Note: the PDK is modified. The flow below ran on ASAP7 with modified .lib files, in which the cells' delays, pin capacitances and power were randomly rescaled. The results are therefore not those of the original ASAP7. The other PDK files (.lef, .gds, wire RC) are unchanged.

===== config.mk =====
export PLATFORM = asap7
export DESIGN_NAME = adc_spi_responder
export DESIGN_NICKNAME = d
export VERILOG_FILES = /design/src/rtl/adc_spi_responder_pkg.sv /design/src/rtl/adc_spi_responder_spi_pin_sync.sv /design/src/rtl/adc_spi_responder.sv
export SDC_FILE = /design/constraint.sdc
export NUM_CORES = 1
export LEC_CHECK = 0
export BUFFER_PORTS_ARGS = -buffer_cell BUFx4_ASAP7_75t_R
export CAP_MARGIN = 20
export CELL_PAD_IN_SITES_DETAIL_PLACEMENT = 2
export CELL_PAD_IN_SITES_GLOBAL_PLACEMENT = 2
export CORE_UTILIZATION = 44
export CORNER = TC
export CTS_CLUSTER_DIAMETER = 8
export DETAILED_ROUTE_END_ITERATION = 7
export GPL_TIMING_DRIVEN = 0
export PLACE_DENSITY_LB_ADDON = 0.12
export SLEW_MARGIN = 20
export SYNTH_ARGS = -nofsm -noshare
export SYNTH_HDL_FRONTEND = slang
export SYNTH_SLANG_ARGS = --single-unit
export TC_NLDM_LIB_FILES = /design/modified/asap7sc7p5t_AO_RVT_TT_nldm_211120.lib /design/modified/asap7sc7p5t_INVBUF_RVT_TT_nldm_220122.lib /design/modified/asap7sc7p5t_OA_RVT_TT_nldm_211120.lib /design/modified/asap7sc7p5t_SIMPLE_RVT_TT_nldm_211120.lib /design/modified/asap7sc7p5t_SEQ_RVT_TT_nldm_220123.lib
export TNS_END_PERCENT = 50

===== constraint.sdc =====
# times in ps, capacitances in fF
create_clock -name clk -period 925 [get_ports clk]
set_clock_uncertainty 20 [all_clocks]
set_input_delay 92.5 -clock clk [delete_from_list [all_inputs] [get_ports clk]]
set_output_delay 92.5 -clock clk [all_outputs]
set_load 1 [all_outputs]

===== src/rtl/adc_spi_responder_pkg.sv =====
`default_nettype none
// ============================================================================
// Module : adc_spi_responder_pkg
// Desc   : Shared constants, state types and frame helper for the ADC/amp model
// Rev    : 1.0
// ============================================================================
package adc_spi_responder_pkg;

  localparam int c_amp_bits   = 8;
  localparam int c_amp_cnt_w  = 4;
  localparam int c_gain_b_msb = 7;
  localparam int c_gain_b_lsb = 4;
  localparam int c_gain_a_msb = 3;
  localparam int c_gain_a_lsb = 0;

  typedef enum logic [0:0] {
    IDLE  = 1'b0,
    SHIFT = 1'b1
  } adc_state_t;

  typedef enum logic [0:0] {
    AMP_IDLE  = 1'b0,
    AMP_SHIFT = 1'b1
  } amp_state_t;

  // Leading gap, A, middle gap, B, trailing gap.
  function automatic int frame_len(input int gap_bits, input int data_w);
    return 3 * gap_bits + 2 * data_w;
  endfunction

endpackage
`default_nettype wire


===== src/rtl/adc_spi_responder_spi_pin_sync.sv =====
`default_nettype none
// ============================================================================
// Module : spi_pin_sync
// Desc   : SYNC_STAGES-deep synchronizer with rise/fall detection on one pin
// Rev    : 1.0
// ============================================================================
module spi_pin_sync #(
  parameter int SYNC_STAGES = 2
) (
  input  logic clk,
  input  logic rst,
  input  logic pin,
  output logic level,
  output logic rise,
  output logic fall
);

  logic [SYNC_STAGES-1:0] r_sync;
  logic                   r_prev;

  generate
    if (SYNC_STAGES == 1) begin : g_single
      always_ff @(posedge clk or negedge rst) begin
        if (!rst) r_sync <= '0;
        else      r_sync <= pin;
      end
    end else begin : g_chain
      always_ff @(posedge clk or negedge rst) begin
        if (!rst) r_sync <= '0;
        else      r_sync <= {r_sync[SYNC_STAGES-2:0], pin};
      end
    end
  endgenerate

  always_ff @(posedge clk or negedge rst) begin
    if (!rst) r_prev <= 1'b0;
    else      r_prev <= level;
  end

  assign level = r_sync[SYNC_STAGES-1];
  assign rise  = level & ~r_prev;
  assign fall  = ~level & r_prev;

endmodule
`default_nettype wire


===== src/rtl/adc_spi_responder.sv =====
`default_nettype none
// ============================================================================
// Module : adc_spi_responder
// Desc   : SPI-slave model of the LTC6912 preamp and LTC1407A dual ADC
// Rev    : 1.0
// ============================================================================
module adc_spi_responder
  import adc_spi_responder_pkg::*;
#(
  parameter int SYNC_STAGES = 2,
  parameter int DATA_W      = 14,
  parameter int GAP_BITS    = 2
) (
  input  logic              clk,
  input  logic              rst,
  input  logic              SPI_SCK,
  input  logic              SPI_MOSI,
  input  logic              AMP_CS,
  input  logic              AD_CONV,
  output logic              AD_DOUT,
  output logic              AMP_DOUT,
  input  logic [DATA_W-1:0] sample_a,
  input  logic [DATA_W-1:0] sample_b,
  output logic              sample_ack,
  output logic [3:0]        gain_a,
  output logic [3:0]        gain_b,
  output logic              gain_valid,
  output logic              gain_err
);

  localparam int c_frame = frame_len(GAP_BITS, DATA_W);
  localparam int c_cnt_w = $clog2(c_frame + 1);
  localparam logic [c_cnt_w-1:0]     c_last_bit = c_cnt_w'(c_frame - 1);
  localparam logic [c_amp_cnt_w-1:0] c_amp_full = c_amp_cnt_w'(c_amp_bits);
  localparam logic [c_amp_cnt_w-1:0] c_amp_sat  = '1;

  localparam int c_pin_sck  = 0;
  localparam int c_pin_mosi = 1;
  localparam int c_pin_cs   = 2;
  localparam int c_pin_conv = 3;

  logic [3:0] w_pin;
  logic [3:0] w_lvl;
  logic [3:0] w_rise;
  logic [3:0] w_fall;

  assign w_pin = {AD_CONV, AMP_CS, SPI_MOSI, SPI_SCK};

  generate
    for (genvar i = 0; i < 4; i++) begin : g_sync
      spi_pin_sync #(
        .SYNC_STAGES(SYNC_STAGES)
      ) u_sync (
        .clk  (clk),
        .rst  (rst),
        .pin  (w_pin[i]),
        .level(w_lvl[i]),
        .rise (w_rise[i]),
        .fall (w_fall[i])
      );
    end
  endgenerate

  logic w_sck_rise, w_sck_fall, w_mosi, w_cs_high, w_cs_rise, w_cs_fall, w_conv_rise;
  assign w_sck_rise  = w_rise[c_pin_sck];
  assign w_sck_fall  = w_fall[c_pin_sck];
  assign w_mosi      = w_lvl[c_pin_mosi];
  assign w_cs_high   = w_lvl[c_pin_cs];
  assign w_cs_rise   = w_rise[c_pin_cs];
  assign w_cs_fall   = w_fall[c_pin_cs];
  assign w_conv_rise = w_rise[c_pin_conv];

  logic w_unused;
  assign w_unused = ^{w_lvl[c_pin_sck], w_rise[c_pin_mosi], w_fall[c_pin_mosi],
                      w_lvl[c_pin_conv], w_fall[c_pin_conv]};

  // ADC side: the whole frame, gaps included, is loaded into one shift register.
  adc_state_t           r_adc_state;
  logic [c_frame-1:0]   r_adc_sh;
  logic [c_cnt_w-1:0]   r_bit_cnt;

  always_ff @(posedge clk or negedge rst) begin
    if (!rst) begin
      r_adc_state <= IDLE;
      r_adc_sh    <= '0;
      r_bit_cnt   <= '0;
      AD_DOUT     <= 1'b0;
      sample_ack  <= 1'b0;
    end else begin
      sample_ack <= 1'b0;
      if (w_conv_rise) begin
        r_adc_state <= SHIFT;
        r_adc_sh    <= {{GAP_BITS{1'b0}}, sample_a, {GAP_BITS{1'b0}}, sample_b,
                        {GAP_BITS{1'b0}}};
        r_bit_cnt   <= '0;
        AD_DOUT     <= 1'b0;
        sample_ack  <= 1'b1;
      end else if (r_adc_state == SHIFT && w_sck_fall && w_cs_high) begin
        AD_DOUT  <= r_adc_sh[c_frame-1];
        r_adc_sh <= {r_adc_sh[c_frame-2:0], 1'b0};
        if (r_bit_cnt == c_last_bit) begin
          r_adc_state <= IDLE;
        end else begin
          r_bit_cnt <= r_bit_cnt + 1'b1;
        end
      end
    end
  end

  amp_state_t                r_amp_state;
  logic [c_amp_bits-1:0]     r_gain;
  logic [c_amp_bits-1:0]     r_amp_in;
  logic [c_amp_bits-1:0]     r_amp_out;
  logic [c_amp_cnt_w-1:0]    r_amp_cnt;

  always_ff @(posedge clk or negedge rst) begin
    if (!rst) begin
      r_amp_state <= AMP_IDLE;
      r_gain      <= '0;
      r_amp_in    <= '0;
      r_amp_out   <= '0;
      r_amp_cnt   <= '0;
      AMP_DOUT    <= 1'b0;
      gain_valid  <= 1'b0;
      gain_err    <= 1'b0;
    end else begin
      gain_valid <= 1'b0;
      gain_err   <= 1'b0;
      case (r_amp_state)
        AMP_IDLE: begin
          if (w_cs_fall) begin
            r_amp_state <= AMP_SHIFT;
            r_amp_out   <= r_gain;
            AMP_DOUT    <= r_gain[c_amp_bits-1];
            r_amp_cnt   <= '0;
          end
        end
        AMP_SHIFT: begin
          if (w_cs_rise) begin
            if (r_amp_cnt == c_amp_full) begin
              r_gain     <= r_amp_in;
              gain_valid <= 1'b1;
            end else begin
              gain_err <= 1'b1;
            end
            r_amp_state <= AMP_IDLE;
            AMP_DOUT    <= 1'b0;
          end else begin
            if (w_sck_rise) begin
              r_amp_in <= {r_amp_in[c_amp_bits-2:0], w_mosi};
              if (r_amp_cnt != c_amp_sat) r_amp_cnt <= r_amp_cnt + 1'b1;
            end
            if (w_sck_fall) begin
              r_amp_out <= {r_amp_out[c_amp_bits-2:0], 1'b0};
              AMP_DOUT  <= r_amp_out[c_amp_bits-2];
            end
          end
        end
        default: r_amp_state <= AMP_IDLE;
      endcase
    end
  end

  assign gain_b = r_gain[c_gain_b_msb:c_gain_b_lsb];
  assign gain_a = r_gain[c_gain_a_msb:c_gain_a_lsb];

endmodule
`default_nettype wire


===== asap7_excerpts/config.mk =====
# Some lines of asap7/config.mk
# The design's config.mk overrides what is set with ?=.
export DONT_USE_CELLS          = *x1p*_ASAP7* *xp*_ASAP7*
export DONT_USE_CELLS          += SDF* ICG*
export IO_PLACER_H             ?= M4
export IO_PLACER_V             ?= M5
export MIN_ROUTING_LAYER       ?= M2
export MIN_CLK_ROUTING_LAYER   ?= M4
export MAX_ROUTING_LAYER       ?= M7

===== asap7_excerpts/tech.lef =====
# Some lines of asap7/lef/asap7_tech_1x_201209.lef
LAYER M1
  TYPE ROUTING ;
  DIRECTION VERTICAL ;
  PITCH 0.036 ;
  WIDTH 0.018 ;
END M1
LAYER M2
  TYPE ROUTING ;
  DIRECTION HORIZONTAL ;
  WIDTH 0.018 ;
  PITCH 0.045 0.036 ;
END M2
LAYER M3
  TYPE ROUTING ;
  DIRECTION VERTICAL ;
  PITCH 0.036 ;
  WIDTH 0.018 ;
END M3
LAYER M4
  TYPE ROUTING ;
  DIRECTION HORIZONTAL ;
  PITCH 0.048 ;
  WIDTH 0.024 ;
END M4
LAYER M5
  TYPE ROUTING ;
  DIRECTION VERTICAL ;
  PITCH 0.048 ;
  WIDTH 0.024 ;
END M5
LAYER M6
  TYPE ROUTING ;
  DIRECTION HORIZONTAL ;
  PITCH 0.064 ;
  WIDTH 0.032 ;
END M6
LAYER M7
  TYPE ROUTING ;
  DIRECTION VERTICAL ;
  PITCH 0.064 ;
  WIDTH 0.032 ;
  TYPE ROUTING ;
  DIRECTION VERTICAL ;
END M7
# Some lines of asap7/lef/asap7sc7p5t_28_R_1x_220121a.lef
SITE asap7sc7p5t
  CLASS CORE ;
  SIZE 0.054 BY 0.270 ;
END asap7sc7p5t

===== asap7_excerpts/setRC.tcl =====
# Some lines of asap7/setRC.tcl
# kohm/um and fF/um, for estimates until the routed wires are extracted.
set_layer_rc -layer M2 -resistance 4.62311E-02 -capacitance 1.84542E-01
set_layer_rc -layer M3 -resistance 3.63251E-02 -capacitance 1.53955E-01
set_layer_rc -layer M4 -resistance 2.03083E-02 -capacitance 1.89434E-01
set_layer_rc -layer M5 -resistance 1.93005E-02 -capacitance 1.71593E-01
set_layer_rc -layer M6 -resistance 1.18619E-02 -capacitance 1.76146E-01
set_layer_rc -layer M7 -resistance 1.25311E-02 -capacitance 1.47030E-01
set_wire_rc -signal -resistance 3.23151E-02 -capacitance 1.73323E-01
set_wire_rc -clock -resistance 5.13971E-02 -capacitance 1.44549E-01

===== asap7_excerpts/modified/cells.lib =====
/* modified .lib (not the original values) */
/* An excerpt, not the whole library; the values are the modified ones that the flow read. It holds,
   for a selection of cell families, the type with the most instances after synthesis (run 1). It
   also covers part of the worst setup path after layout (run 1). Some of that path's arcs have
   their delay table, with only the index points near the path's slews and loads. Where several
   tables fit an arc's edges, the slowest sets its delay; tables that set no delay on this path are
   left out. Further tables are examples, with their first few index points only. Units and nominal
   conditions, the same in each file, are given once. Everything else is left out. */
/* /design/modified/asap7sc7p5t_AO_RVT_TT_nldm_211120.lib (modified) */
library (asap7sc7p5t_AO_RVT_TT_nldm_211120) {
  delay_model : table_lookup;
  capacitive_load_unit (1,ff);
  leakage_power_unit : "1pW";
  time_unit : "1ps";
  voltage_unit : "1V";
  input_threshold_pct_fall : 50;
  input_threshold_pct_rise : 50;
  nom_voltage : 0.7;
  output_threshold_pct_fall : 50;
  output_threshold_pct_rise : 50;
  slew_lower_threshold_pct_fall : 10;
  slew_lower_threshold_pct_rise : 10;
  slew_upper_threshold_pct_fall : 90;
  slew_upper_threshold_pct_rise : 90;
  lu_table_template (delay_template_7x7_x1) {
    variable_1 : input_net_transition;
    variable_2 : total_output_net_capacitance;
  }
  power_lut_template (power_template_7x7_x1) {
    variable_1 : input_transition_time;
    variable_2 : total_output_net_capacitance;
  }
  cell (AO21x1_ASAP7_75t_R) {
    area : 0.08748;
    leakage_power () {
      value : 82.5064;
    }
    pin (Y) {
      direction : output;
      function : "(A1 * A2) + (B)";
      max_capacitance : 46.08;
      timing () {
        related_pin : "A1";
        timing_sense : positive_unate;
        timing_type : combinational;
        cell_rise (delay_template_7x7_x1) {
          index_1 ("5, 10");
          index_2 ("0.72, 1.44, 2.88");
          values ( \
            "24.4013, 29.1907, 37.8934", \
            "26.0227, 30.8097, 39.5045" \
          );
        }
      }
      internal_power () {
        related_pin : "B";
        when : "(!A1 * !A2)";
        rise_power (power_template_7x7_x1) {
          index_1 ("5, 10, 20");
          index_2 ("0.72, 1.44");
          values ( \
            "0.0535682, 0.0557168", \
            "0.0513634, 0.0533906", \
            "0.0492031, 0.0509116" \
          );
        }
      }
    }
    pin (A1) {
      direction : input;
      capacitance : 0.628308;
    }
    pin (A2) {
      direction : input;
      capacitance : 0.644123;
    }
    pin (B) {
      direction : input;
      capacitance : 0.644933;
    }
  }
}
/* /design/modified/asap7sc7p5t_INVBUF_RVT_TT_nldm_220122.lib (modified) */
library (asap7sc7p5t_INVBUF_RVT_TT_nldm_211120) {
  lu_table_template (delay_template_7x7_x1) {
    variable_1 : input_net_transition;
    variable_2 : total_output_net_capacitance;
  }
  cell (BUFx2_ASAP7_75t_R) {
    area : 0.0729;
    leakage_power () {
      value : 128.24;
    }
    pin (Y) {
      direction : output;
      function : "A";
      max_capacitance : 92.16;
      timing () {
        related_pin : "A";
        timing_sense : positive_unate;
        timing_type : combinational;
        cell_fall (delay_template_7x7_x1) {
          index_1 ("40, 80, 160");
          index_2 ("2.88, 5.76, 11.52");
          values ( \
            "39.4375, 45.6727, 57.1396", \
            "50.2027, 56.7589, 68.3496", \
            "65.1417, 72.1728, 84.0564" \
          );
        }
      }
    }
    pin (A) {
      direction : input;
      capacitance : 0.587707;
    }
  }
  cell (INVx1_ASAP7_75t_R) {
    area : 0.04374;
    leakage_power () {
      value : 49.624;
    }
    pin (Y) {
      direction : output;
      function : "!A";
      max_capacitance : 46.08;
    }
    pin (A) {
      direction : input;
      capacitance : 0.886497;
    }
  }
  cell (INVx2_ASAP7_75t_R) {
    area : 0.05832;
    pin (Y) {
      direction : output;
      function : "!A";
      max_capacitance : 92.16;
      timing () {
        related_pin : "A";
        timing_sense : negative_unate;
        timing_type : combinational;
        cell_fall (delay_template_7x7_x1) {
          index_1 ("80, 160");
          index_2 ("1.44, 2.88, 5.76");
          values ( \
            "19.3985, 27.0292, 38.5158", \
            "25.0076, 35.562, 51.2216" \
          );
        }
      }
    }
    pin (A) {
      direction : input;
      capacitance : 1.70572;
    }
  }
}
/* /design/modified/asap7sc7p5t_OA_RVT_TT_nldm_211120.lib (modified) */
library (asap7sc7p5t_OA_RVT_TT_nldm_211120) {
  lu_table_template (delay_template_7x7_x1) {
    variable_1 : input_net_transition;
    variable_2 : total_output_net_capacitance;
  }
  power_lut_template (power_template_7x7_x1) {
    variable_1 : input_transition_time;
    variable_2 : total_output_net_capacitance;
  }
  cell (OA211x2_ASAP7_75t_R) {
    area : 0.11664;
    leakage_power () {
      value : 87.1453;
    }
    pin (Y) {
      direction : output;
      function : "(A1 * B * C) + (A2 * B * C)";
      max_capacitance : 92.16;
      timing () {
        related_pin : "B";
        timing_sense : positive_unate;
        timing_type : combinational;
        when : "(A1 * !A2 * C)";
        cell_rise (delay_template_7x7_x1) {
          index_1 ("20, 40, 80");
          index_2 ("1.44, 2.88");
          values ( \
            "63.8524, 72.505", \
            "73.7252, 82.2183", \
            "87.6262, 96.5498" \
          );
        }
      }
      internal_power () {
        related_pin : "C";
        when : "(!A1 * A2 * B)";
        rise_power (power_template_7x7_x1) {
          index_1 ("5, 10");
          index_2 ("1.44, 2.88, 5.76");
          values ( \
            "0.103997, 0.107413, 0.111778", \
            "0.102908, 0.106401, 0.111065" \
          );
        }
      }
    }
    pin (A1) {
      direction : input;
      capacitance : 0.47833;
    }
    pin (A2) {
      direction : input;
      capacitance : 0.50657;
    }
    pin (B) {
      direction : input;
      capacitance : 0.385936;
    }
    pin (C) {
      direction : input;
      capacitance : 0.396365;
    }
  }
}
/* /design/modified/asap7sc7p5t_SIMPLE_RVT_TT_nldm_211120.lib (modified) */
library (asap7sc7p5t_SIMPLE_RVT_TT_nldm_211120) {
  lu_table_template (delay_template_7x7_x1) {
    variable_1 : input_net_transition;
    variable_2 : total_output_net_capacitance;
  }
  cell (AND3x1_ASAP7_75t_R) {
    area : 0.08748;
    leakage_power () {
      value : 76.5776;
    }
    pin (Y) {
      direction : output;
      function : "(A * B * C)";
      max_capacitance : 46.08;
      timing () {
        related_pin : "A";
        timing_sense : positive_unate;
        timing_type : combinational;
        cell_rise (delay_template_7x7_x1) {
          index_1 ("5, 10");
          index_2 ("0.72, 1.44, 2.88");
          values ( \
            "43.3683, 50.8575, 63.6653", \
            "45.934, 53.5168, 66.1775" \
          );
        }
      }
    }
    pin (A) {
      direction : input;
      capacitance : 0.790272;
    }
    pin (B) {
      direction : input;
      capacitance : 0.74104;
    }
    pin (C) {
      direction : input;
      capacitance : 0.740069;
    }
  }
  cell (MAJx2_ASAP7_75t_R) {
    area : 0.13122;
    leakage_power () {
      value : 108.153;
    }
    pin (Y) {
      direction : output;
      function : "(A * B) + (A * C) + (B * C)";
      max_capacitance : 92.16;
      timing () {
        related_pin : "A";
        timing_sense : positive_unate;
        timing_type : combinational;
        cell_rise (delay_template_7x7_x1) {
          index_1 ("5, 10");
          index_2 ("1.44, 2.88, 5.76");
          values ( \
            "39.6878, 46.7303, 58.6879", \
            "42.3894, 49.4179, 61.3749" \
          );
        }
      }
    }
    pin (A) {
      direction : input;
      capacitance : 0.711165;
    }
    pin (B) {
      direction : input;
      capacitance : 1.34197;
    }
    pin (C) {
      direction : input;
      capacitance : 1.14122;
    }
  }
  cell (NAND2x1_ASAP7_75t_R) {
    area : 0.08748;
    leakage_power () {
      value : 47.4425;
    }
    pin (Y) {
      direction : output;
      function : "(!A) + (!B)";
      max_capacitance : 46.08;
      timing () {
        related_pin : "A";
        timing_sense : negative_unate;
        timing_type : combinational;
        cell_rise (delay_template_7x7_x1) {
          index_1 ("5, 10");
          index_2 ("0.72, 1.44");
          values ( \
            "15.877, 20.4122", \
            "18.5015, 23.1856" \
          );
        }
      }
    }
    pin (A) {
      direction : input;
      capacitance : 0.940674;
    }
    pin (B) {
      direction : input;
      capacitance : 0.940814;
    }
  }
  cell (NOR2x1_ASAP7_75t_R) {
    area : 0.08748;
    leakage_power () {
      value : 78.7803;
    }
    pin (Y) {
      direction : output;
      function : "(!A * !B)";
      max_capacitance : 46.08;
      timing () {
        related_pin : "A";
        timing_sense : negative_unate;
        timing_type : combinational;
        cell_rise (delay_template_7x7_x1) {
          index_1 ("5, 10, 20");
          index_2 ("0.72, 1.44");
          values ( \
            "10.5406, 13.727", \
            "12.2483, 15.4599", \
            "14.9596, 18.5332" \
          );
        }
      }
    }
    pin (A) {
      direction : input;
      capacitance : 1.08147;
    }
    pin (B) {
      direction : input;
      capacitance : 1.09855;
    }
  }
  cell (OR4x1_ASAP7_75t_R) {
    area : 0.10206;
    pin (Y) {
      direction : output;
      function : "(A) + (B) + (C) + (D)";
      max_capacitance : 46.08;
      timing () {
        related_pin : "B";
        timing_sense : positive_unate;
        timing_type : combinational;
        cell_fall (delay_template_7x7_x1) {
          index_1 ("10, 20, 40");
          index_2 ("1.44, 2.88");
          values ( \
            "82.0227, 95.7405", \
            "86.5367, 100.253", \
            "96.1607, 109.961" \
          );
        }
      }
    }
    pin (A) {
      direction : input;
      capacitance : 0.751181;
    }
    pin (B) {
      direction : input;
      capacitance : 0.695337;
    }
    pin (C) {
      direction : input;
      capacitance : 0.690199;
    }
    pin (D) {
      direction : input;
      capacitance : 0.714712;
    }
  }
  cell (OR5x1_ASAP7_75t_R) {
    area : 0.11664;
    leakage_power () {
      value : 47.6297;
    }
    pin (Y) {
      direction : output;
      function : "(A) + (B) + (C) + (D) + (E)";
      max_capacitance : 46.08;
    }
    pin (A) {
      direction : input;
      capacitance : 0.650993;
    }
    pin (B) {
      direction : input;
      capacitance : 0.59178;
    }
    pin (C) {
      direction : input;
      capacitance : 0.589688;
    }
    pin (D) {
      direction : input;
      capacitance : 0.590481;
    }
    pin (E) {
      direction : input;
      capacitance : 0.637489;
    }
  }
  cell (TIEHIx1_ASAP7_75t_R) {
    area : 0.04374;
    leakage_power () {
      value : 0.447185;
    }
    pin (H) {
      direction : output;
      function : "1";
    }
  }
}
/* /design/modified/asap7sc7p5t_SEQ_RVT_TT_nldm_220123.lib (modified) */
library (asap7sc7p5t_SEQ_RVT_TT_nldm_220123) {
  lu_table_template (delay_template_7x7) {
    variable_1 : input_net_transition;
    variable_2 : total_output_net_capacitance;
  }
  power_lut_template (passive_power_template_7x1) {
    variable_1 : input_transition_time;
  }
  cell (DFFASRHQNx1_ASAP7_75t_R) {
    area : 0.37908;
    leakage_power () {
      value : 253.928;
    }
    pin (QN) {
      direction : output;
      function : "IQN";
      max_capacitance : 46.08;
      timing () {
        related_pin : "CLK";
        timing_sense : non_unate;
        timing_type : rising_edge;
        cell_rise (delay_template_7x7) {
          index_1 ("20, 40");
          index_2 ("2.88, 5.76, 11.52");
          values ( \
            "103.739, 124.612, 160.574", \
            "111.989, 132.867, 168.794" \
          );
        }
      }
    }
    pin (CLK) {
      direction : input;
      capacitance : 0.476786;
      internal_power () {
        when : "(!D * !RESETN * !SETN * !QN)";
        rise_power (passive_power_template_7x1) {
          index_1 ("5, 10, 20");
          values ( \
            "0.157538, 0.155824, 0.152945" \
          );
        }
      }
    }
    pin (D) {
      direction : input;
      capacitance : 0.578529;
    }
    pin (RESETN) {
      direction : input;
      capacitance : 0.761984;
    }
    pin (SETN) {
      direction : input;
      capacitance : 1.11183;
    }
    ff (IQN,IQNN) {
      clear : "!SETN";
      clocked_on : "CLK";
      next_state : "!D";
      preset : "!RESETN";
    }
  }
}

# results with the modified .lib
==> After elaboration in Yosys (flattened, before gate mapping) <==
Index checks and enable logic that the tools add are counted.
{ "word_totals": {"regBits": 85, "input_bits": 34, "output_inout_bits": 13, "word_cells": 88} }
{ "op_classes": {"addsub": 2, "eq_ne": 10, "n_mux": 33, "bitwise_logic": 12, "n_reduce_logical": 11} }
{ "op_table": {"columns": ["cell", "count"], "rows": [
  ["$mux 34", 2],
  ["$mux 7", 3],
  ["$mux 6", 3],
  ["$mux 1", 17],
  ["$mux 4", 4],
  ["$pmux 7 s2", 1],
  ["$reduce_and 3->1", 3],
  ["$ne 2x1->1 const B", 4],
  ["$pmux 4 s2", 1],
  ["$not 1->1", 7],
  ["$add 6x1->6 const B", 1],
  ["$eq 6x6->1 const B", 1],
  ["$reduce_and 2->1", 3],
  ["$and 1x1->1", 5],
  ["$add 4x1->4 const B", 1],
  ["$eq 4x4->1 const B", 1],
  ["$ne 2x2->1 const B", 2],
  ["$ne 4x4->1 const B", 1],
  ["$pmux 1 s2", 2],
  ["$reduce_and 4->1", 1],
  ["$reduce_bool 2->1", 2],
  ["$ne 3x2->1 const B", 1],
  ["$logic_and 1x1->1", 2]
]} }

==> Depth between registers and ports, before layout <==
Gate-level depths: netlist (run 1).
{ "logic_depth": {"word_depth": 6, "mapped_depth": 6, "ltp_nobuf": 5} }

==> Modules after synthesis <==
Synthesis (run 1) repeated with hierarchy kept, for this count alone.
{ "unflattened": {"cells_unflattened": 365, "hier_area_um2": 59.005} }
{ "modules_own_cells": {"columns": ["module", "n_inst", "cells_per_inst", "area_per_inst_um2", "seq_area_each_um2"], "rows": [
  ["adc_spi_responder", 1, 333, 52.823, 27.294],
  ["spi_pin_sync", 4, 8, 1.545, 1.137]
]} }

==> Worst setup path before layout (run 1) <==
No wires, ideal clock.
{ "synth_timing": {"path_type": "register to register", "start": "register g_sync[0].u_sync.r_sync[1]", "end": "register r_bit_cnt[3]", "setup_ps": 40.6, "t_arrival_ps": 417.5, "required_ps": 864.4, "path_slack_ps": 446.8, "stages_incl_launch_ff": 7, "path_buffers": 2, "period_less_slack_ps": 478.2, "cell_sequence": "DFFASRHQNx1 > INVx2 > BUFx6f > OR4x1 > BUFx2 > OAI21x1 > OA211x2"} }
{ "synth_via": {"elab_chain_cells": 6} }
{ "synth_lines": {"columns": ["element", "line_no", "text"], "rows": [
  ["start, declared", "adc_spi_responder_spi_pin_sync.sv:18", "logic [SYNC_STAGES-1:0] r_sync;"],
  ["start signal, assigned", "adc_spi_responder_spi_pin_sync.sv:30", "else r_sync <= {r_sync[SYNC_STAGES-2:0], pin};"],
  ["$not 1->1", "adc_spi_responder_spi_pin_sync.sv:42", "assign fall = ~level & r_prev;"],
  ["$and 1x1->1", "adc_spi_responder_spi_pin_sync.sv:42", null],
  ["$logic_and 1x1->1 (2 in a row)", "adc_spi_responder.sv:98", "end else if (r_adc_state == SHIFT && w_sck_fall && w_cs_high) begin"],
  ["$reduce_bool 2->1 (no source line)", null, null],
  ["$reduce_and 2->1 (no source line)", null, null],
  ["end signal, assigned", "adc_spi_responder.sv:104", "r_bit_cnt <= r_bit_cnt + 1'b1;"],
  ["end, declared", "adc_spi_responder.sv:80", "logic [c_cnt_w-1:0] r_bit_cnt;"]
]} }
No other way between the ends.
A chain may end at the register's enable or synchronous reset.

==> Worst setup path in the final report (run 1) <==
Same ends and word-level chain as after synthesis.

==> The excerpt's cells in the synthesized netlist (run 1) <==
{ "synth_cells_by_type": {"columns": ["cell_type", "count", "total_area_um2"], "rows": [
  ["DFFASRHQNx1", 83, 31.464],
  ["INVx1", 63, 2.756],
  ["AO21x1", 44, 3.849],
  ["OA211x2", 35, 4.082],
  ["OR5x1", 25, 2.916],
  ["AND3x1", 22, 1.925],
  ["BUFx2", 21, 1.531],
  ["NAND2x1", 11, 0.962],
  ["OR4x1", 6, 0.612],
  ["NOR2x1", 3, 0.262],
  ["INVx2", 3, 0.175],
  ["MAJx2", 1, 0.131],
  ["TIEHIx1", 1, 0.044],
  ["types not in the excerpt (13)", 68, 7.421],
  ["all cells", 386, 58.130]
]} }

==> Worst setup path after layout (run 1), arc by arc <==
With extracted wires. A load is pins plus wire; the timer also models wire resistance, so a delay can differ from the table's value at that load.
{ "layout_path_start": {"path_type": "register to register", "launch_clk_at_ps": 81.1} }
{ "layout_path_arcs": {"columns": ["cell_type", "pins", "edges", "input_wire_delay_ps", "input_transition_ps", "load_cap_fF", "cell_delay_ps", "out_arrival_ps"], "rows": [
  ["DFFASRHQNx1", "CLK -> QN", "rise -> rise", 0.0, 35.8, 7.35, 140.1, 221.3],
  ["INVx2", "A -> Y", "rise -> fall", 2.0, 117.1, 2.93, 31.1, 254.4],
  ["BUFx6f", "A -> Y", "fall -> fall", 0.2, 38.0, 7.84, 35.1, 289.7],
  ["OR4x1", "B -> Y", "fall -> fall", 2.0, 19.3, 2.56, 96.7, 388.5],
  ["BUFx2", "A -> Y", "fall -> fall", 0.1, 57.1, 9.69, 57.7, 446.3],
  ["OAI21x1", "A1 -> Y", "fall -> rise", 0.9, 47.2, 0.53, 40.7, 487.9],
  ["OA211x2", "B -> Y", "rise -> rise", 0.0, 45.1, 0.85, 72.0, 560.0]
]} }
{ "layout_path_end": {"t_arrival_ps": 560.1, "required_ps": 958.0, "path_slack_ps": 397.9} }

# results with the modified .lib
==> results of run 1 <==
==> cells by family (layout without fill, tap and decap cells) <==
| group | count (synthesis) | in the layout | synth area share |
|---|---|---|---|
| compound gates | 122 | 122 | 0.223 |
| buf+inv | 93 | 163 | 0.0868 |
| simple gates | 86 | 86 | 0.145 |
| flops | 83 | 83 | 0.541 |
| fa+ha+maj | 1 | 1 | 0.00226 |
| other cells | 1 | 83 | 0.000752 |
==> layout by cell type, fill, tap and decap left out, types with 2 or more instances in the layout <==
cell type,n
AND5x1,2
AOI21x1,27
BUFx3,5
NOR2x1,3
BUFx2,27
BUFx4,55
INVx1,63
INVx4,3
INVx2,4
NAND2x1,11
OAI21x1,2
OA211x2,35
DFFASRHQNx1,83
OR4x1,6
BUFx24,2
AND3x1,22
TIEHIx1,83
AND4x1,4
OR5x1,25
AND2x2,10
OR3x1,3
AO21x1,44
OA21x2,10
==> area by class of cell <==
class,instances,area [um2]
Clock buffer,10,1.36
Sequential cell,83,31.5
Multi-Input combinational cell,209,21.6
Clock inverter,6,0.496
Fill cell,873,57.9
Timing Repair Buffer,54,5.89
Tap cell,84,2.45
Inverter,66,2.93
Tie cell,83,3.63
Buffer,27,2.11
==> worst max-delay path by stage <==
stage	end	slack, ps
global placement	r_bit_cnt[3]	409
detailed placement	r_bit_cnt[3]	402
floorplan	r_bit_cnt[3]	447
global route	r_bit_cnt[3]	379
finish	r_bit_cnt[3]	398
CTS	r_bit_cnt[3]	398
==> per-stage QoR <==
stage / area [um2] / std cells / util
finish: 71.9 / 622 / 0.554
floorplan: 61.7 / 468 / -
detailed placement: 68.9 / 598 / 0.530
CTS: 71.0 / 618 / 0.547
global placement: 68.9 / 598 / 0.530
global route: 71.9 / 622 / 0.554
==> state kept, by name (all words and copies together) (netlist names) <==
register / count
r_adc_sh: 32
g_sync.u_sync.r_sync: 8
r_amp_in: 8
r_gain: 8
r_amp_out: 7
r_bit_cnt: 6
r_amp_cnt: 4
g_sync.u_sync.r_prev: 3
AD_DOUT: 1
AMP_DOUT: 1
gain_err: 1
gain_valid: 1
r_adc_state: 1
r_amp_state: 1
sample_ack: 1
==> per-layer routing <==
metal / share of wire / vias up / global-route usage
M1: - / 1567 / -
M2: 0.41 / 2465 / 0.224
M3: 0.49 / 227 / 0.174
M4: 0.071 / 40 / 0.0210
M5: 0.029 / 0 / 0.0268
M6: 0 / 0 / 0
M7: 0 / - / 0
==> worst reg2reg max path: cells and delay by family (launching register included) <==
kind | cells | stage delay [ps]
DFF | 1 | 140
and+or+nand+nor | 1 | 99
AOI/OAI and AO/OA | 2 | 114
buffers and inverters | 3 | 126
==> report_power, final <==
group | internal, uW | total, uW | leakage, uW | switching [uW]
Clock | 18.9 | 62.6 | 0.00223 | 43.7
Sequential | 59.7 | 72.4 | 0.0124 | 12.8
Combinational | 16.7 | 46.4 | 0.0243 | 29.6
==> timing repair <==
item,in CTS,in global routing
hold buffers,4,2
hold endpoints to repair,4,11
setup buffers,0,0
==> results.md, run 1 <==
Timing:
- The final period demand of the worst path is about 530 ps.
- Adding up every negative setup slack in the final design gives 0 ps.
- The transition time of the tightest slew-check pin is 166 ps.
- Setup repair after global routing left no endpoint under its margin.
- The hold violation total from the final report is 0.
- The final cycle utilization of the critical path is 0.570.
- The tightest hold margin is 7.62 ps.
- Setup violations remaining at the end of the flow were counted as 0.
- The maximum clock frequency is around 1.9 GHz.
- Setup slack closes at 398 ps.
- The max-slew violation total from the final report is 0.
- Headroom to the max-slew limit came out at 0.481.

Routing:
- The final route contains 4299 vias.
- The total M4 wirelength after detailed routing is between 90 and 100 um.
- The first detailed-routing pass took 4 iterations.
- After detailed routing, the total wire length is 1300 um.
- After the first detailed-routing iteration, the DRC count stood at 111.
- After detailed routing, the number of vias per cell comes to 6.91.
- The count of antenna-violating nets left after detailed routing is 0.
- For this run, design rule violations remaining after detail routing come to 0.
- The average routed wire per standard cell is 2.08 um.
- After detailed routing, the M3 layer carries 637 um of wire.
- For this block, wires on M2 add up to about 530 um.

Clock network:
- TritonCTS built the clock tree.
- The insertion delay of the later-clocked pin in the worst-skew pair is 81 ps.
- The H-tree generated during clock tree synthesis spans 3 levels.
- The tree is rooted in a BUFx4.
- The number of gates resized after CTS was 0.
- Clock-pin slew was measured on the worst setup and hold paths at 36 ps.
- The clock sink total is 83.
- The clock passes through at most 2 buffers.
- The number of CTS-inserted buffers is 9.

Synth:
- The sequential-to-total area share from yosys stat is 0.541.
- Ranked by total cell area, the synthesized netlist is headed by DFFASRHQNx1, OA211x2, AO21x1, AOI21x1, OR5x1.
- The post-synthesis sequential element count is 83.
- The share of async-settable or async-resettable flops after synthesis is 1.00.
- The share of Yosys cell area claimed by the top area cell type is 0.541.
- The largest area contributor in the netlist is DFFASRHQNx1.
- The per-instance average area after synthesis is roughly 0.15 um2.
- Among all cell types in the netlist, the one instantiated most often is DFFASRHQNx1.
- By count the netlist is led by DFFASRHQNx1, INVx1, AO21x1, OA211x2, AOI21x1.
- The count of synthesis-stage warnings from yosys is 1.
- For this run, the leading register cell type out of synthesis is DFFASRHQNx1.
- The count of cell types in the netlist is 26.
- The combined area of all synthesized cells is 58.1 um2.
- The cell count after synthesis is 386.

Min path:
- In this run the most critical hold path is launched from SPI_MOSI.
- The path with the worst hold slack has its endpoint at g_sync[1].u_sync.r_sync[0].
- The tightest min-delay check is of the in -> reg type.
- The cell depth of the worst hold path is 2.

GRT:
- The wire length of the first global-routing pass is 2090 um.
- The pin count of the biggest net entering global routing is 84.
- Summed over all layers, the global routing overflow is 0.
- The number of global-route vias before repair is 4058.
- Across every metal layer, demand over resource in global routing totals 0.0906.

Floorplanning:
- The total area inside the core boundary comes to roughly 130 um2.
- The number of placement rows is between 40 and 50.
- The floorplan step defined a die boundary enclosing approximately 180 um2.
- The number of placed I/O pins is 47.
- The width of the chip is 13.5 um.
- The die is 13.5 um tall.
- The starting density of the core is 0.448.

Setup path:
- The worst setup path startpoint is g_sync[0].u_sync.r_sync[1].
- The worst setup path is captured at a flop.
- The gate family responsible for the most delay along the worst path is flip-flops.
- Setup slack on the worst reg-to-reg path comes out at 398 ps.
- The maximum fanout along the worst path is 10.
- The critical path depth is 6.
- Traced cell by cell, the critical path runs through INVx2, BUFx6f, OR4x1, BUFx2, OAI21x1, OA211x2.
- The kind of launch point of the worst setup path is a flop.
- The capture point of the worst reg-to-reg path is r_bit_cnt[3].
- On the worst path, the slowest cell contributes a delay of 140 ps.
- The count of buffer and inverter cells on the critical path is 3.
- At the worst endpoint, the arrival time is 560 ps.
- Data on the critical path is required at its endpoint by 958 ps.
- The count of cells along the worst register-to-register path is 6.
- The source of the worst register-to-register timing path is g_sync[0].u_sync.r_sync[1].
- The critical path in this run is classified as reg -> reg.
- For this design, the slowest cell found on the critical path is DFFASRHQNx1.

Power:
- The power density normalized to cell area is between 2000 and 3000 nW/um2.
- The reported leakage power is 0.0389 uW.
- The completed layout was analyzed and its total power is 181 uW.
- IR analysis of the VDD net gives a maximum drop of 947 uV.

Final layout:
- Compared with the post-synthesis result, the final layout area differs by 23.7%.
- The number of nets in the layout is 567.
- The fraction of layout cells with a size suffix above 1 is 0.290.
- The repair_antennas step left the layout with diodes totalling 0.

Flow run:
- Max-cap violations in this run came to 0.

Placed design:
- The half-perimeter wire length after placement is 904 um.
- Timing analysis after detailed placement gives a worst setup slack of 402 ps.
- At the end of routability-driven placement, the weighted congestion stood at 0.524.
- The quantity of I/O buffers inserted on ports is 46.

Run status:
- The flow ran to the end, and the final reports show no timing, DRC or antenna violations.
No activity file was read; power rests on OpenSTA's default activity.
==> run 2: changes to the inputs <==
Settings changed: CORE_UTILIZATION 44 to 37.
Clock period 925 ps to 440 ps, I/O delays scaled along.
# results with the modified .lib
==> results.md, run 2 (synthesized netlist as in run 1, its figures left out) <==
Placed design:
- The quantity of I/O buffers inserted on ports is 46 (unchanged).
- The placed instance area is 69.1 um2 (+0.38%).
- The routability congestion estimate is 0.531 (+1.3%).
- The half-perimeter wire length after placement came to 896 um (-0.93%).

Floorplanning:
- The full die area was 211 um2 (+16%).
- The area of the core is 155 um2 (+19%).
- The starting density of the core is 0.375 (-0.0726).
- The number of placement rows is 46 (+9.5%).
- The die outline height came to 14.5 um (+7.7%).
- The number of placed I/O pins was 47 (unchanged).
- The width of the chip was 14.5 um (+7.7%).

Power:
- The reported leakage power is 0.0497 uW (+28%).
- The power density normalized to cell area is 5040 nW/um2 (+100%).
- The sequential cell fraction of total power is 0.366 (-0.033).
- The post-route total power is 410 uW (+130%).
- The combinational power share was 0.284 (+0.028).
- The internal portion of total power is 224 uW (+130%).
- The power share of the clock group is 0.350 (+0.005).
- The switching power as a share of total power is 0.453 (-0.0212).
- The largest vdd supply drop is 1420 uV (+50%).
- The net switching component of the power was 186 uW (+120%).

Final layout:
- The summed area of non-filler cells in the final layout is 81.2 um2 (+13%).
- The number of flip-flops under the largest register name is 32 (unchanged).
- The number of nets in the layout is 670 (+18%).
- In the layout the commonest cells are BUFx2, DFFASRHQNx1, TIEHIx1.
- The leading cell type in the layout, fill and taps excluded is BUFx2.
- Relative to the synthesized area, the layout overhead comes to 39.7%.
- The fraction of layout cells with a size suffix above 1 is 0.412 (+0.122).
- Ranked by flip-flop count, first place goes to r_adc_sh.
- The antenna diode instance count was 0 (unchanged).

Timing:
- The final cycle utilization of the critical path was 1.05 (+0.478).
- Setup repair after global routing could not meet its margin everywhere.
- The transition time of the tightest slew-check pin is 135 ps (-31.5 ps).
- The hold violation total from the final report came to 0 (unchanged).
- The relative slew slack is 0.579 (+0.0983).
- The tightest hold margin is 4.39 ps (-3.23 ps).
- The final setup violation count is 3 (+3).
- The max-slew violation total from the final report was 0 (unchanged).
- The maximum clock frequency came to 2.17 GHz (+14%).
- The setup TNS is -31.1 ps (-31.1 ps).
- The worst path setup slack after routing was -20.9 ps (-419 ps).
- The final period demand of the worst path was 461 ps (-66.3 ps).

GRT:
- The global-route total usage across every layer is 0.0849 (-0.00565).
- The pin count of the biggest net entering global routing is 70 (-17%).
- The overall overflow remaining after global route was 0 (unchanged).
- The wire length of the first global-routing pass is 2290 um (+9.9%).
- The number of global-route vias before repair is 4582 (+13%).

Routing:
- The average routed wire per standard cell is 2.00 um (-4.2%).
- The detailed-routed wire length on M3 came to 732 um (+15%).
- The M2 layer wirelength in the final routing came to 609 um (+15%).
- The post-detailed-route via-to-cell ratio came to 6.41 (-7.2%).
- The final wirelength is 1460 um (+13%).
- The number of design rule violations left after detail routing is 0 (unchanged).
- The iteration-0 DRC count of the detailed router is 139 (+25%).
- The detailed-router iteration count before antenna repair is 3 (-1).
- The count of antenna-violating nets left after detailed routing is 0 (unchanged).
- The count of vias placed by the detailed router is 4700 (+9.3%).
- The total M4 wirelength after detailed routing is 76 um (-17%).

Setup path:
- The signal on the critical path passes through BUFx3, INVx2, OR4x1, OR4x1, OA211x2.
- The maximum fanout along the worst path came to 3 (-7).
- The arrival time at the worst endpoint is 512 ps (-48 ps).
- The sort of element at the end of the critical path is a flop.
- The endpoint required time on the critical path is 491 ps (-467 ps).
- The delay of the slowest cell on the worst path is 104 ps (-36 ps).
- The most frequent cell on the critical path is OR4x1.
- The kind of launch point of the worst setup path is a flop.
- The critical path class is reg -> reg.
- The critical-path cell with the highest stage delay is DFFASRHQNx1.

Clock network:
- The clock sink total is 83 (unchanged).
- CTS placed an instance of BUFx4 at the clock tree root.
- TritonCTS built the clock tree.
- The clock-pin slew reported for the worst setup and hold paths after clock tree synthesis is 34 ps (-3 ps).
- The insertion delay of the later-clocked pin in the worst-skew pair is 80 ps (about the same).
- The number of H-tree levels is 3 (unchanged).
- The worst-case clock buffer depth is 2 (unchanged).
- The number of CTS-inserted buffers is 9 (unchanged).

Min path:
- The classification of the worst-slack hold path is in -> reg.

Run status:
- The final reports fail on negative setup slack.
- The run finished, with violations left.

Flow run:
- The number of maximum-capacitance constraint violations is 0 (unchanged).
run 2: changes by cell type in the layout (fill, tap and decap cells not counted), moves of 2 or more:
cell     change
BUFx2       +57
BUFx3       +36
BUFx6f       +9
NAND2x1      -3
NAND2x2      +3
AND3x4       +2
BUFx4f       +2
run 2: repair_timing:
action,CTS,global route
endpoints found under the hold margin,113,3
hold buffers,70,3
gates cloned,0,5
setup buffers,21,13
pin swaps,10,26
endpoints found under the setup margin,64,48
run 2: stage by stage:
step	worst slack, ps	cells	util
6_report	-20.9	733	0.524
2_1_floorplan	-29.8	468	-
5_1_grt	-28.8	733	0.524
3_5_place_dp	-61.4	606	0.446
3_3_place_gp	-60.1	606	0.446
4_1_cts	-18.5	713	0.509
run 2: per-layer routing:
layer  GRT usage  up-vias  share of wire
M1             -     1775              -
M2         0.199     2693           0.42
M3         0.171      190           0.50
M4        0.0163       42          0.052
M5        0.0276        0          0.030
M6             0        0              0
M7             0        -              0
run 2: critical path: cells and delay by family, from the launching register on:
kind	cells	cell delay, ps
flip-flops	1	104
buffers and inverters	2	43
AO/OA/AOI/OAI	1	97
AND/OR/NAND/NOR	2	188
run 2: power by group through the flow:
stage | logic [uW] | clock network [uW] | registers (uW)
2_1_floorplan | 73.9 | 0 | 152
6_report | 116 | 143 | 150
5_1_grt | 124 | 151 | 152
3_3_place_gp | 93.5 | 0 | 155
4_1_cts | 111 | 145 | 150
3_5_place_dp | 95.0 | 0 | 156
run 2: cell type report:
class	count	area, um2
buffer	27	2.58
clock buffer	12	1.87
clock inverter	4	0.321
fill	1090	73.7
inverter	66	2.93
multi-input combinational	210	22.1
sequential	83	31.5
tap	92	2.68
tie	83	3.63
timing repair buffer	156	13.6
run 2: worst paths after layout:
kind | from | end | slack (ps) | depth (start not counted)
hold / removal | sample_a[13] | r_adc_sh[31] | 4 | 3
setup reg to reg | g_sync[0].u_sync.r_prev | r_amp_cnt[2] | -21 | 5
min in group asynchronous | rst | r_amp_out[2] | 17 | 5
setup / recovery | g_sync[0].u_sync.r_prev | r_amp_cnt[2] | -21 | 5
hold reg to reg | g_sync[1].u_sync.r_sync[0] | g_sync[1].u_sync.r_sync[1] | 50 | 1
max in group asynchronous | rst | r_bit_cnt[5] | 325 | 5
